[src/rtl/btb_pkg.sv]
// Shared types and sizing for the BTB update controller.
// Index extraction lives here so every user agrees on which PC bits select an entry.
package btb_pkg;

    localparam int BTB_SIZE   = 32;
    localparam int INDEX_BITS = $clog2(BTB_SIZE);
    localparam int FIFO_DEPTH = 4;

    typedef logic [INDEX_BITS-1:0] btb_idx_t;

    typedef struct packed {
        btb_idx_t    idx;
        logic [31:0] tgt;
    } btb_upd_t;

    typedef enum logic {
        IDLE,
        FLUSH
    } btb_ctrl_state_t;

    // Instructions are word aligned, so the index starts above the byte offset.
    function automatic btb_idx_t pc_to_idx(input logic [31:0] pc);
        return pc[INDEX_BITS+1:2];
    endfunction

endpackage

[src/rtl/btb_upd_fifo.sv]
// Pending-update queue between execute and the BTB write port.
// Pointers carry one extra wrap bit so full and empty are told apart without a counter.
module btb_upd_fifo
    import btb_pkg::*;
#(
    parameter int DEPTH = 4
) (
    input  logic     clk,
    input  logic     rstn,
    input  logic     push,
    input  btb_upd_t din,
    input  logic     pop,
    input  logic     clear,
    output btb_upd_t dout,
    output logic     full,
    output logic     empty
);

    localparam int AW = $clog2(DEPTH);
    localparam int PW = AW + 1;

    logic [PW-1:0] wr_ptr;
    logic [PW-1:0] rd_ptr;
    btb_upd_t      mem [DEPTH];

    logic do_push;
    logic do_pop;

    assign do_push = push && !full && !clear;
    assign do_pop  = pop && !empty && !clear;

    always_ff @(posedge clk or negedge rstn) begin
        if (!rstn) begin
            wr_ptr <= '0;
            rd_ptr <= '0;
        end else if (clear) begin
            wr_ptr <= '0;
            rd_ptr <= '0;
        end else begin
            if (do_push) wr_ptr <= wr_ptr + PW'(1);
            if (do_pop)  rd_ptr <= rd_ptr + PW'(1);
        end
    end

    // NOTE: storage is deliberately left out of reset; the pointers alone define what is valid.
    always_ff @(posedge clk) begin
        if (do_push) mem[wr_ptr[AW-1:0]] <= din;
    end

    assign dout  = mem[rd_ptr[AW-1:0]];
    assign empty = (wr_ptr == rd_ptr);
    assign full  = (wr_ptr[AW] != rd_ptr[AW]) && (wr_ptr[AW-1:0] == rd_ptr[AW-1:0]);

endmodule

[src/rtl/btb_update_ctrl.sv]
// Owns the single BTB write port: drains queued branch updates when fetch is idle
// and runs a full-array invalidate sweep on request.
module btb_update_ctrl
    import btb_pkg::*;
(
    input  logic                  clk,
    input  logic                  rstn,
    input  logic                  ex_valid,
    input  logic                  ex_taken,
    input  logic [31:0]           ex_pc,
    input  logic [31:0]           ex_target,
    output logic                  ex_ready,
    input  logic                  fetch_lookup,
    input  logic                  flush_req,
    output logic                  flush_busy,
    output logic                  btb_we,
    output logic [INDEX_BITS-1:0] btb_idx,
    output logic [31:0]           btb_tgt,
    output logic                  btb_vld,
    output logic [7:0]            drop_cnt
);

    btb_ctrl_state_t state;
    btb_idx_t        sweep_cnt;

    btb_upd_t fifo_din;
    btb_upd_t fifo_dout;
    logic     fifo_full;
    logic     fifo_empty;
    logic     fifo_push;
    logic     fifo_pop;
    logic     fifo_clear;
    logic     accept;
    logic     drop_evt;

    // Updates are only considered in IDLE and lose to a same-cycle flush request.
    assign accept     = ex_valid && ex_taken && (state == IDLE) && !flush_req;
    assign fifo_push  = accept && !fifo_full;
    assign drop_evt   = accept && fifo_full;
    assign fifo_pop   = (state == IDLE) && !fifo_empty && !fetch_lookup;
    assign fifo_clear = (state == IDLE) && flush_req;
    assign fifo_din   = '{idx: pc_to_idx(ex_pc), tgt: ex_target};

    btb_upd_fifo #(
        .DEPTH (FIFO_DEPTH)
    ) u_fifo (
        .clk   (clk),
        .rstn  (rstn),
        .push  (fifo_push),
        .din   (fifo_din),
        .pop   (fifo_pop),
        .clear (fifo_clear),
        .dout  (fifo_dout),
        .full  (fifo_full),
        .empty (fifo_empty)
    );

    always_ff @(posedge clk or negedge rstn) begin
        if (!rstn) begin
            state     <= IDLE;
            sweep_cnt <= '0;
        end else begin
            unique case (state)
                IDLE: begin
                    if (flush_req) begin
                        state     <= FLUSH;
                        sweep_cnt <= '0;
                    end
                end
                FLUSH: begin
                    if (flush_req) begin
                        sweep_cnt <= '0;
                    end else if (sweep_cnt == btb_idx_t'(BTB_SIZE - 1)) begin
                        state     <= IDLE;
                        sweep_cnt <= '0;
                    end else begin
                        sweep_cnt <= sweep_cnt + btb_idx_t'(1);
                    end
                end
                default: state <= IDLE;
            endcase
        end
    end

    always_ff @(posedge clk or negedge rstn) begin
        if (!rstn) begin
            drop_cnt <= '0;
        end else if (drop_evt && (drop_cnt != 8'hFF)) begin
            drop_cnt <= drop_cnt + 8'd1;
        end
    end

    // Write port follows the FIFO head combinationally so an update lands the cycle after it is queued.
    always_comb begin
        btb_we  = 1'b0;
        btb_idx = '0;
        btb_tgt = '0;
        btb_vld = 1'b0;
        unique case (state)
            IDLE: begin
                if (fifo_pop) begin
                    btb_we  = 1'b1;
                    btb_idx = fifo_dout.idx;
                    btb_tgt = fifo_dout.tgt;
                    btb_vld = 1'b1;
                end
            end
            FLUSH: begin
                btb_we  = 1'b1;
                btb_idx = sweep_cnt;
            end
            default: ;
        endcase
    end

    assign flush_busy = (state == FLUSH);
    assign ex_ready   = (state == IDLE) && !fifo_full;

endmodule

[config.mk]
export PLATFORM = ihp-sg13g2
export DESIGN_NAME = btb_update_ctrl
export DESIGN_NICKNAME = d
export VERILOG_FILES = /design/src/rtl/btb_pkg.sv /design/src/rtl/btb_upd_fifo.sv /design/src/rtl/btb_update_ctrl.sv
export SDC_FILE = /design/constraint.sdc
export NUM_CORES = 1
export LEC_CHECK = 0
export ABC_AREA = 1
export BUFFER_PORTS_ARGS = -buffer_cell sg13g2_buf_2
export CORE_ASPECT_RATIO = 0.8
export CORE_MARGIN = 24
export CORE_UTILIZATION = 53
export DETAILED_ROUTE_END_ITERATION = 8
export HOLD_SLACK_MARGIN = 0.15
export PLACE_DENSITY_LB_ADDON = 0.1
export SLEW_MARGIN = 20
export SYNTH_ARGS = -nofsm -noshare
export SYNTH_HDL_FRONTEND = slang
export SYNTH_SLANG_ARGS = --single-unit
[constraint.sdc]
create_clock -name clk -period 1.1 [get_ports clk]
set_input_delay 0.11 -clock clk [delete_from_list [all_inputs] [get_ports clk]]
set_output_delay 0.11 -clock clk [all_outputs]
set_load 0.01 [all_outputs]
==> results.cfg, run 1 <==
[run_status]
outcome = finished with violations
violations = fanout limit, setup timing

[hold_path]
hold_path.class = input port to flop

[timing]
slew_viol_final = 0
fin_crit_sh_pct = 129
post-route-min-period_ps = 1410
worstMarginPinSlew_ps = 227
drv_fanout = 1
hold_violations = 0
tns_ps = -24590
fin_skew_ps = 17.1
slew_headroom_pct = 91.0
rsz0062_at_grt = true
max_freq_mhz = 707
finalWorstSetupSlack_ps = -314
setup_viol = 194

[layout]
fill_cells = 1260
syn_to_final_growth_pct = 38.8
multi_input_area_um2 = 6810
nets = 1522
n_antenna_cell = 0
seqCellArea_um2 = 8240
drive_gt1_share_pct = 28.9

[clock_network]
cts_tree = done
cts.sinks = 168
cts_buffers = 49
path_clk_slew_ps = 30
clock_tree.buffer_depth = 3
clk_latency_ps = 380
cts_root_buf = buf_8
cts_max_level = 5
cts_hold_buf = 41

[grt]
antenna_found_initial = 0
global_route.usage.metal2_pct = 21.5
grt_usage_pct = 9.20
grt_first_pass_wirelength_um = 54100
overflow = 0
grtUsagemetal4_pct = 0.112
grt_max_degree = 17
grt.busiest_layer = Metal2
first_global_vias = 8159
grt_use_metal3_pct = 15.8

[routing]
wl_per_cell_um = 23.9
ant_nets = 0
routed_wl_um = 34800
via_per_inst = 5.29
drc = 0
firstDrtPassIters = 4
vias = 7708
first_iter_violations = 353

[power_and_ir_drop]
switching_share_pct = 15.4
ir_drop_mv = 18.4
power_w = 0.0153
pwr-share-clk_pct = 41.9
p_comb_share_pct = 3.2
p_switching_w = 0.00235
power_frac_seq_pct = 54.8
power.density_nw_per_um2 = 672
leakagePower_nw = 636
p_int_w = 0.0129

[floorplan]
tapCellCount = 0
core_um2 = 29700
start_util_pct = 55.1
die_w_um = 244
ios = 119
die-height_um = 205
dieArea_um2 = 50100
rows = 40

[placement]
io_buffers = 91
place.gp.congestion = 0.482
place.detailed.hpwl_um = 25600

[setup_path]
startpoint_type = flop
worstPathRequired_ps = 990
critPathMaxFanout = 8
timing_worst_setup_path_type = flop to output port
end_kind = output port
worst_ep_arrival_time_ps = 1300

[synthesis]
synth_common_cells = nand2_1 (243), nand3_1 (200), dfrbpq_1 (168)
synth_warnings = 1
synth_cell_types = 29
ys.flop_type = dfrbpq_1
synthTopCellsByArea = dfrbpq_1 (50%), nand3_1 (11%), nand2_1 (11%)
netlist.area_leader.share_pct = 50.3
synthCells = 1016
yosys.area.top_type = dfrbpq_1
synth_area_per_cell_um2 = 16.1
syn_area_um2 = 16300
seq_area_frac_synth_pct = 50.3
yosys_register_bits = 168
synth.most_common_cell = nand2_1

[run]
cap_viol_max_count = 0
## final timing paths
| check | startpoint | endpoint | slack [ps] | cells after the start |
|---|---|---|---|---|
| worst max-delay path | u_fifo.rd_ptr[0] | btb_tgt[7] | -310 | 7 |
| worst min-delay path | fetch_lookup | u_fifo.rd_ptr[2] | 50 | 5 |
| worst max register to register | u_fifo.wr_ptr[0] | u_fifo.mem[3][17] | -150 | 12 |
| worst min register to register | u_fifo.mem[2][36] | u_fifo.mem[2][36] | 280 | 2 |
| max in group asynchronous | rstn | drop_cnt[5] | 530 | 3 |
| min in group asynchronous | rstn | drop_cnt[2] | 350 | 2 |
## registers in the layout, indices dropped and copies added, names as in the netlist
register       cells
drop_cnt           8
flush_busy         1
sweep_cnt          5
u_fifo.mem       148
u_fifo.rd_ptr      3
u_fifo.wr_ptr      3
## worst max-delay path, cell delays in order, from the launching register on
cell	delay, ps
dfrbpq_2	190
buf_8	100
nor2_2	140
buf_8	130
buf_16	80
a22oi_1	100
a21oi_2	90
buf_2	90
## cells in the final DEF (no fill, tap or decap), types with 30 or more instances in the layout
cell and instances:
dfrbpq_1 164, nand2_2 107, nand2b_1 73, a21oi_2 30
nand2_1 231, dlygate4sd3_1 41, buf_1 58, a22oi_1 37
buf_16 38, nand3_1 200, tiehi 148, buf_2 120
buf_8 96
## per-layer routing
metal	routed length [µm]	vias up
Metal1	-	4226
Metal2	18400	3348
Metal3	15700	134
Metal4	714	0
Metal5	0	-
## metrics by stage
step	worst slack [ps]	utilization (%)	instances	cell area [µm²]	hold WS, ps
4_1_cts	-309	75.3	1449	22300	39.4
6_report	-314	76.5	1458	22700	52.9
5_1_grt	-449	76.5	1458	22700	22.9
2_1_floorplan	63.8	-	1163	17400	207
3_3_place_gp	-57.3	64.5	1338	19200	273
3_5_place_dp	-88.4	64.5	1338	19200	275
## cell families after synthesis
kind of cell              after synthesis  synth area share, %
AOI/OAI and AO/OA                      82                 4.99
xor gates and xnor gates                8                0.710
buffers and inverters                 104                 9.31
DFF                                   168                 50.3
muxes                                   1                0.111
other                                   1               0.0444
and+or+nand+nor                       652                 34.5
## power groups by stage
stage | combinational (W) | sequential, W | clock, W
floorplan | 0.000189 | 0.00843 | 0
global placement | 0.000360 | 0.00843 | 0
detailed placement | 0.000365 | 0.00843 | 0
CTS | 0.000475 | 0.00836 | 0.00643
global route | 0.000546 | 0.00836 | 0.00672
finish | 0.000491 | 0.00836 | 0.00640
## final cells by class
class                      count  share of cell area, %
clock buffer                  49                   6.63
inverter                      24                  0.720
tie                          148                   4.73
sequential                   168                   36.3
timing repair buffer         318                   21.4
multi-input combinational    743                   30.0
clock inverter                 8                  0.192
## repair_timing
action / CTS / global route
endpoints found under the hold margin: 168 / 3
gates resized for setup: 115 / 32
pin swaps: 52 / 10
setup endpoints to repair: 186 / 201
setup buffers: 23 / 11
Power figures use the tool's default switching activity.
==> run 2, diff against run 1 <==
- clock period: 1.1 -> 1.3 ns (I/O delays scaled with it)
==> run 2 against run 1 <==
Compared with the run above: the flow still finishes with violations (fanout limit, setup timing); clock power fell by 16%; setup slack improved by 190 ps; final cell count fell by 0.27%; non-clock buffer count down 4; combinational power down 18%; wire length is 0.78% lower; register-to-register slack improved by 160 ps; flip-flop and latch count unchanged; total power shrank 16%; largest power group unchanged; highest routed layer is now Metal5.
==> results.cfg, run 2 (same netlist as run 1, synthesis figures left out) <==
[setup_path]
critPathMaxFanout = 6
cp_slowest_cell = dfrbpq_2
max_stage_delay_ps = 200
end_kind = output port
worstPathRequired_ps = 1170
worst_ep_arrival_time_ps = 1300
cp_cell_sequence = buf_8, nand2_2, inv_8, buf_1, a22oi_1, and2_1, o21ai_1, buf_2
startpoint_type = flop
timing_worst_setup_path_type = flop to output port

[grt]
grt_max_degree = 17
grt_first_pass_wirelength_um = 52900
overflow = 0
grt_usage_pct = 9.03
antenna_found_initial = 0
first_global_vias = 8069

[timing]
hold_violations = 0
fin_crit_sh_pct = 110
max_freq_mhz = 700
worstMarginPinSlew_ps = 354
slew_headroom_pct = 85.9
rsz0062_at_grt = true
slew_viol_final = 0
fin_hold_ws_ps = 184
finalWorstSetupSlack_ps = -128
post-route-min-period_ps = 1430
setup_viol = 39
fin_skew_ps = 4.89
drv_fanout = 1

[floorplan]
dieArea_um2 = 50100
die-height_um = 205
tapCellCount = 0
start_util_pct = 55.1
die_w_um = 244
ios = 119
rows = 40
core_um2 = 29700

[layout]
layout_commonest_cell = nand2_1
drive_gt1_share_pct = 26.9
nets = 1518
syn_to_final_growth_pct = 34.3
n_antenna_cell = 0
final_cell_mix = nand2_1 (237), nand3_1 (200), dfrbpq_1 (164)
largest_register_ff_count = 148
fin_util_pct = 74.0

[clock_network]
clock_tree.buffer_depth = 3
cts_tree = done
cts_buffers = 49
clk_latency_ps = 370
cts_max_level = 5
cts.sinks = 168
cts_root_buf = buf_8
path_clk_slew_ps = 30

[power_and_ir_drop]
power_frac_seq_pct = 55.1
switching_share_pct = 15.2
power.density_nw_per_um2 = 585
pwr-share-clk_pct = 41.8
p_comb_share_pct = 3.1
p_int_w = 0.0109
ir_drop_mv = 27.5
leakagePower_nw = 657
p_switching_w = 0.00195

[run]
cap_viol_max_count = 0

[routing]
drc = 0
vias = 7757
ant_nets = 0
firstDrtPassIters = 4
wl_per_cell_um = 23.8
first_iter_violations = 385
via_per_inst = 5.33
routed_wl_um = 34600

[placement]
place.detailed.hpwl_um = 25200
place.gp.congestion = 0.485
preCtsSetupSlack_ps = -45.5
io_buffers = 91

[run_status]
outcome = finished with violations
violations = fanout limit, setup timing

[hold_path]
hold_path.class = input port to flop
run 2: worst paths after layout:
kind | start | to | slack, ps | depth (start not counted)
worst max-delay path | u_fifo.rd_ptr[0] | btb_idx[4] | -130 | 8
worst min-delay path | ex_valid | drop_cnt[6] | 180 | 7
worst max register to register | u_fifo.rd_ptr[0] | u_fifo.mem[3][26] | 10 | 11
worst min register to register | u_fifo.mem[3][1] | u_fifo.mem[3][1] | 280 | 2
max in group asynchronous | rstn | u_fifo.rd_ptr[1] | 680 | 3
min in group asynchronous | rstn | drop_cnt[7] | 350 | 2
run 2: power by group through the flow:
stage               Combinational, W  Sequential [W]  Clock (W)
floorplan                   0.000160         0.00713          0
detailed placement          0.000294         0.00713          0
global route                0.000448         0.00708    0.00565
global placement            0.000291         0.00713          0
finish                      0.000403         0.00708    0.00537
CTS                         0.000395         0.00708    0.00541
run 2: critical path, delay by kind of cell, from the launching register on:
kind	cells	cell delay (ps)
and+or+nand+nor	2	190
DFF	1	200
buffers and inverters	4	330
AOI/OAI and AO/OA	2	180
run 2: repair_timing:
item | 4_1_cts | 5_1_grt
endpoints found under the setup margin | 48 | 167
setup buffers | 23 | 22
cloned | 0 | 0
hold buffers | 40 | 0
pin swaps | 37 | 25
endpoints found under the hold margin | 164 | 0
resized for setup | 127 | 61
run 2: layer usage:
| layer | global-route usage [%] | up-vias | wire length, µm |
|---|---|---|---|
| Metal5 | 0 | - | 21 |
| Metal4 | 0.0173 | 2 | 693 |
| Metal3 | 15.3 | 128 | 15600 |
| Metal2 | 21.4 | 3406 | 18200 |
| Metal1 | - | 4221 | - |
run 2: cell type report:
type,instances,area (µm²)
clock buffers,49,1500
clock inverters,8,43.5
fillers,1319,7730
inverters,24,172
multi-input cells,743,6780
flip-flops and latches,168,8240
tie cells,148,1070
repair buffers,314,4140
run 2: per-stage QoR:
stage                     total power [W]  cells  cell area, µm²  setup TNS, ps
after CTS                          0.0129   1439           21500          -3970
after global placement            0.00742   1319           18200              0
after detailed placement          0.00743   1319           18200           -287
after global routing               0.0132   1454           22000          -8330
after floorplan                   0.00729   1163           17400              0
final                              0.0129   1454           22000          -2490
==> run 3, diff against run 2 <==
- CORE_MARGIN: 24 -> not set
- TNS_END_PERCENT: not set -> 5
==> run 3 against run 2 <==
Compared with the run above: the flow still finishes with violations (fanout limit, setup timing); global-route usage grew 0.70 points; wire length shrank 7.1%; total power shrank 0.38%; sequential share of layout area grew 1.3 points; flip-flop and latch count is the same; clock power shrank 0.7%; non-clock buffer count shrank 26; maximum frequency grew 3.2%; final cell count shrank 1.8%; critical path depth shrank 1; first-iteration DRC count shrank 16%; core utilization shrank 4.1 points; critical path type unchanged; critical endpoint is now btb_tgt[10]; largest power group unchanged.
==> results.cfg, run 3 (same netlist as run 1, synthesis figures left out) <==
[setup_path]
critPathMaxFanout = 8
worst_ep_arrival_time_ps = 1250
reg2regPathDepth = 11
crit_start = u_fifo.rd_ptr[0]
cp_top_family = buffers and inverters
reg2reg_setup_slack_ps = -20
worstPathRequired_ps = 1170
cp_cell_sequence = buf_8, nor2_2, buf_2, buf_8, a22oi_1, a21oi_2, buf_2
startpoint_type = flop
cp.depth = 7
timing_worst_setup_path_type = flop to output port
cp_slowest_cell = dfrbpq_2
crit_buf_inv = 4
worstReg2RegEnd = u_fifo.mem[2][13]
max_stage_delay_ps = 200
end_kind = output port
r2r-start = u_fifo.rd_ptr[0]
endpoint = btb_tgt[10]

[grt]
grt_usage_pct = 9.73
overflow = 0
grt_max_degree = 17
grt_use_metal3_pct = 15.7
grtUsagemetal4_pct = 0.372
antenna_found_initial = 0
global_route.usage.metal2_pct = 23.8
grt_first_pass_wirelength_um = 51100
first_global_vias = 7852
grt.busiest_layer = Metal2

[timing]
fin_hold_ws_ps = 180
rsz0062_at_grt = true
worstMarginPinSlew_ps = 347
finalWorstSetupSlack_ps = -84.0
post-route-min-period_ps = 1380
fin_skew_ps = 4.52
slew_viol_final = 0
slew_headroom_pct = 86.2
fin_crit_sh_pct = 106
drv_fanout = 1
hold_violations = 0
max_freq_mhz = 723
setup_viol = 47

[layout]
seqCellArea_um2 = 8240
layout_commonest_cell = nand2_1
drive_gt1_share_pct = 26.5
stdcell_area_um2 = 21200
syn_to_final_growth_pct = 29.7
layoutNonFillerInstCount = 1428
nets = 1492
largest_register_ff_count = 148
multi_input_area_um2 = 6760
final_cell_mix = nand2_1 (240), nand3_1 (200), dfrbpq_1 (164)
n_antenna_cell = 0
fill_cells = 1478

[routing]
vias = 7513
firstDrtPassIters = 4
via_per_inst = 5.26
ant_nets = 0
wl_per_cell_um = 22.5
routed_wl_um = 32100
first_iter_violations = 323
drc = 0

[power_and_ir_drop]
power.density_nw_per_um2 = 604
p_switching_w = 0.00190
p_comb_share_pct = 3.1
power_frac_seq_pct = 55.3
ir_drop_mv = 42.1
pwr-share-clk_pct = 41.6
switching_share_pct = 14.9
p_int_w = 0.0109
leakagePower_nw = 717

[clock_network]
clk_latency_ps = 370
path_clk_slew_ps = 30
cts_root_buf = buf_8
cts.sinks = 168
cts_buffers = 49
clock_tree.buffer_depth = 3
cts_tree = done
cts_max_level = 5

[placement]
place.gp.congestion = 0.505
placedCellCount = 1316
io_buffers = 91
place.detailed.hpwl_um = 24200
preCtsSetupSlack_ps = -117
dpl-instance-area_um2 = 18200

[floorplan]
tapCellCount = 0
die-height_um = 192
ios = 119
die_w_um = 231
rows = 41
start_util_pct = 53.9
dieArea_um2 = 44400
core_um2 = 30400

[hold_path]
hold_path.class = input port to flop
timing.hold.worst.start = ex_taken

[run]
cap_viol_max_count = 0

[run_status]
outcome = finished with violations
violations = fanout limit, setup timing
## run 3: cell types whose count changed in the layout (fill, tap and decap cells not counted), sizes merged
cell	before	now
dlygate4sd3	40	42
buf	323	295
## run 3: what timing repair did
item,CTS,global route
endpoints found under the setup margin,59,172
endpoints found under the hold margin,165,0
pin swaps,23,10
setup buffers,12,1
hold buffers,42,0
resized for setup,79,59
gates cloned,0,0
## run 3: how the worst min path moves through the flow
stage,end,slack (ps),depth (start not counted)
floorplan,drop_cnt[0],230,0
global placement,u_fifo.mem[1][22],270,2
detailed placement,u_fifo.mem[1][15],280,2
CTS,drop_cnt[6],150,7
global route,drop_cnt[6],180,7
finish,drop_cnt[6],180,7
## run 3: area by class of cell
cell class,count,share of cell area [%]
tie cells,148,5.07
inverters,24,0.728
flip-flops and latches,168,38.9
clock inverters,8,0.205
multi-input cells,743,31.9
repair buffers,288,16.1
clock buffers,49,7.10
## run 3: metrics by stage
| step | TNS [ps] | power, W | utilization [%] |
|---|---|---|---|
| 2_1_floorplan | 0 | 0.00729 | - |
| 3_3_place_gp | 0 | 0.00743 | 59.8 |
| 3_5_place_dp | -934 | 0.00743 | 59.8 |
| 4_1_cts | -3410 | 0.0129 | 68.9 |
| 5_1_grt | -7440 | 0.0131 | 69.8 |
| 6_report | -2160 | 0.0128 | 69.8 |
## run 3: worst min-delay path, cell delays in order
cell and delay (ps):
buf_2 60, nand2_1 30, nand2b_2 90, inv_1 50, nand3_1 50, nor2_1 30, nor2_1 50
## run 3: layer usage
| metal | routed length, µm | share of wire, % |
|---|---|---|
| Metal2 | 17200 | 54 |
| Metal3 | 14200 | 44 |
| Metal4 | 681 | 2.1 |
| Metal5 | 0 | 0 |
## run 3: power by group through the flow
| stage | registers (W) | logic [W] | clock network (W) |
|---|---|---|---|
| after CTS | 0.00708 | 0.000388 | 0.00540 |
| after global placement | 0.00713 | 0.000293 | 0 |
| final | 0.00708 | 0.000398 | 0.00533 |
| after floorplan | 0.00713 | 0.000160 | 0 |
| after global routing | 0.00708 | 0.000444 | 0.00562 |
| after detailed placement | 0.00713 | 0.000297 | 0 |
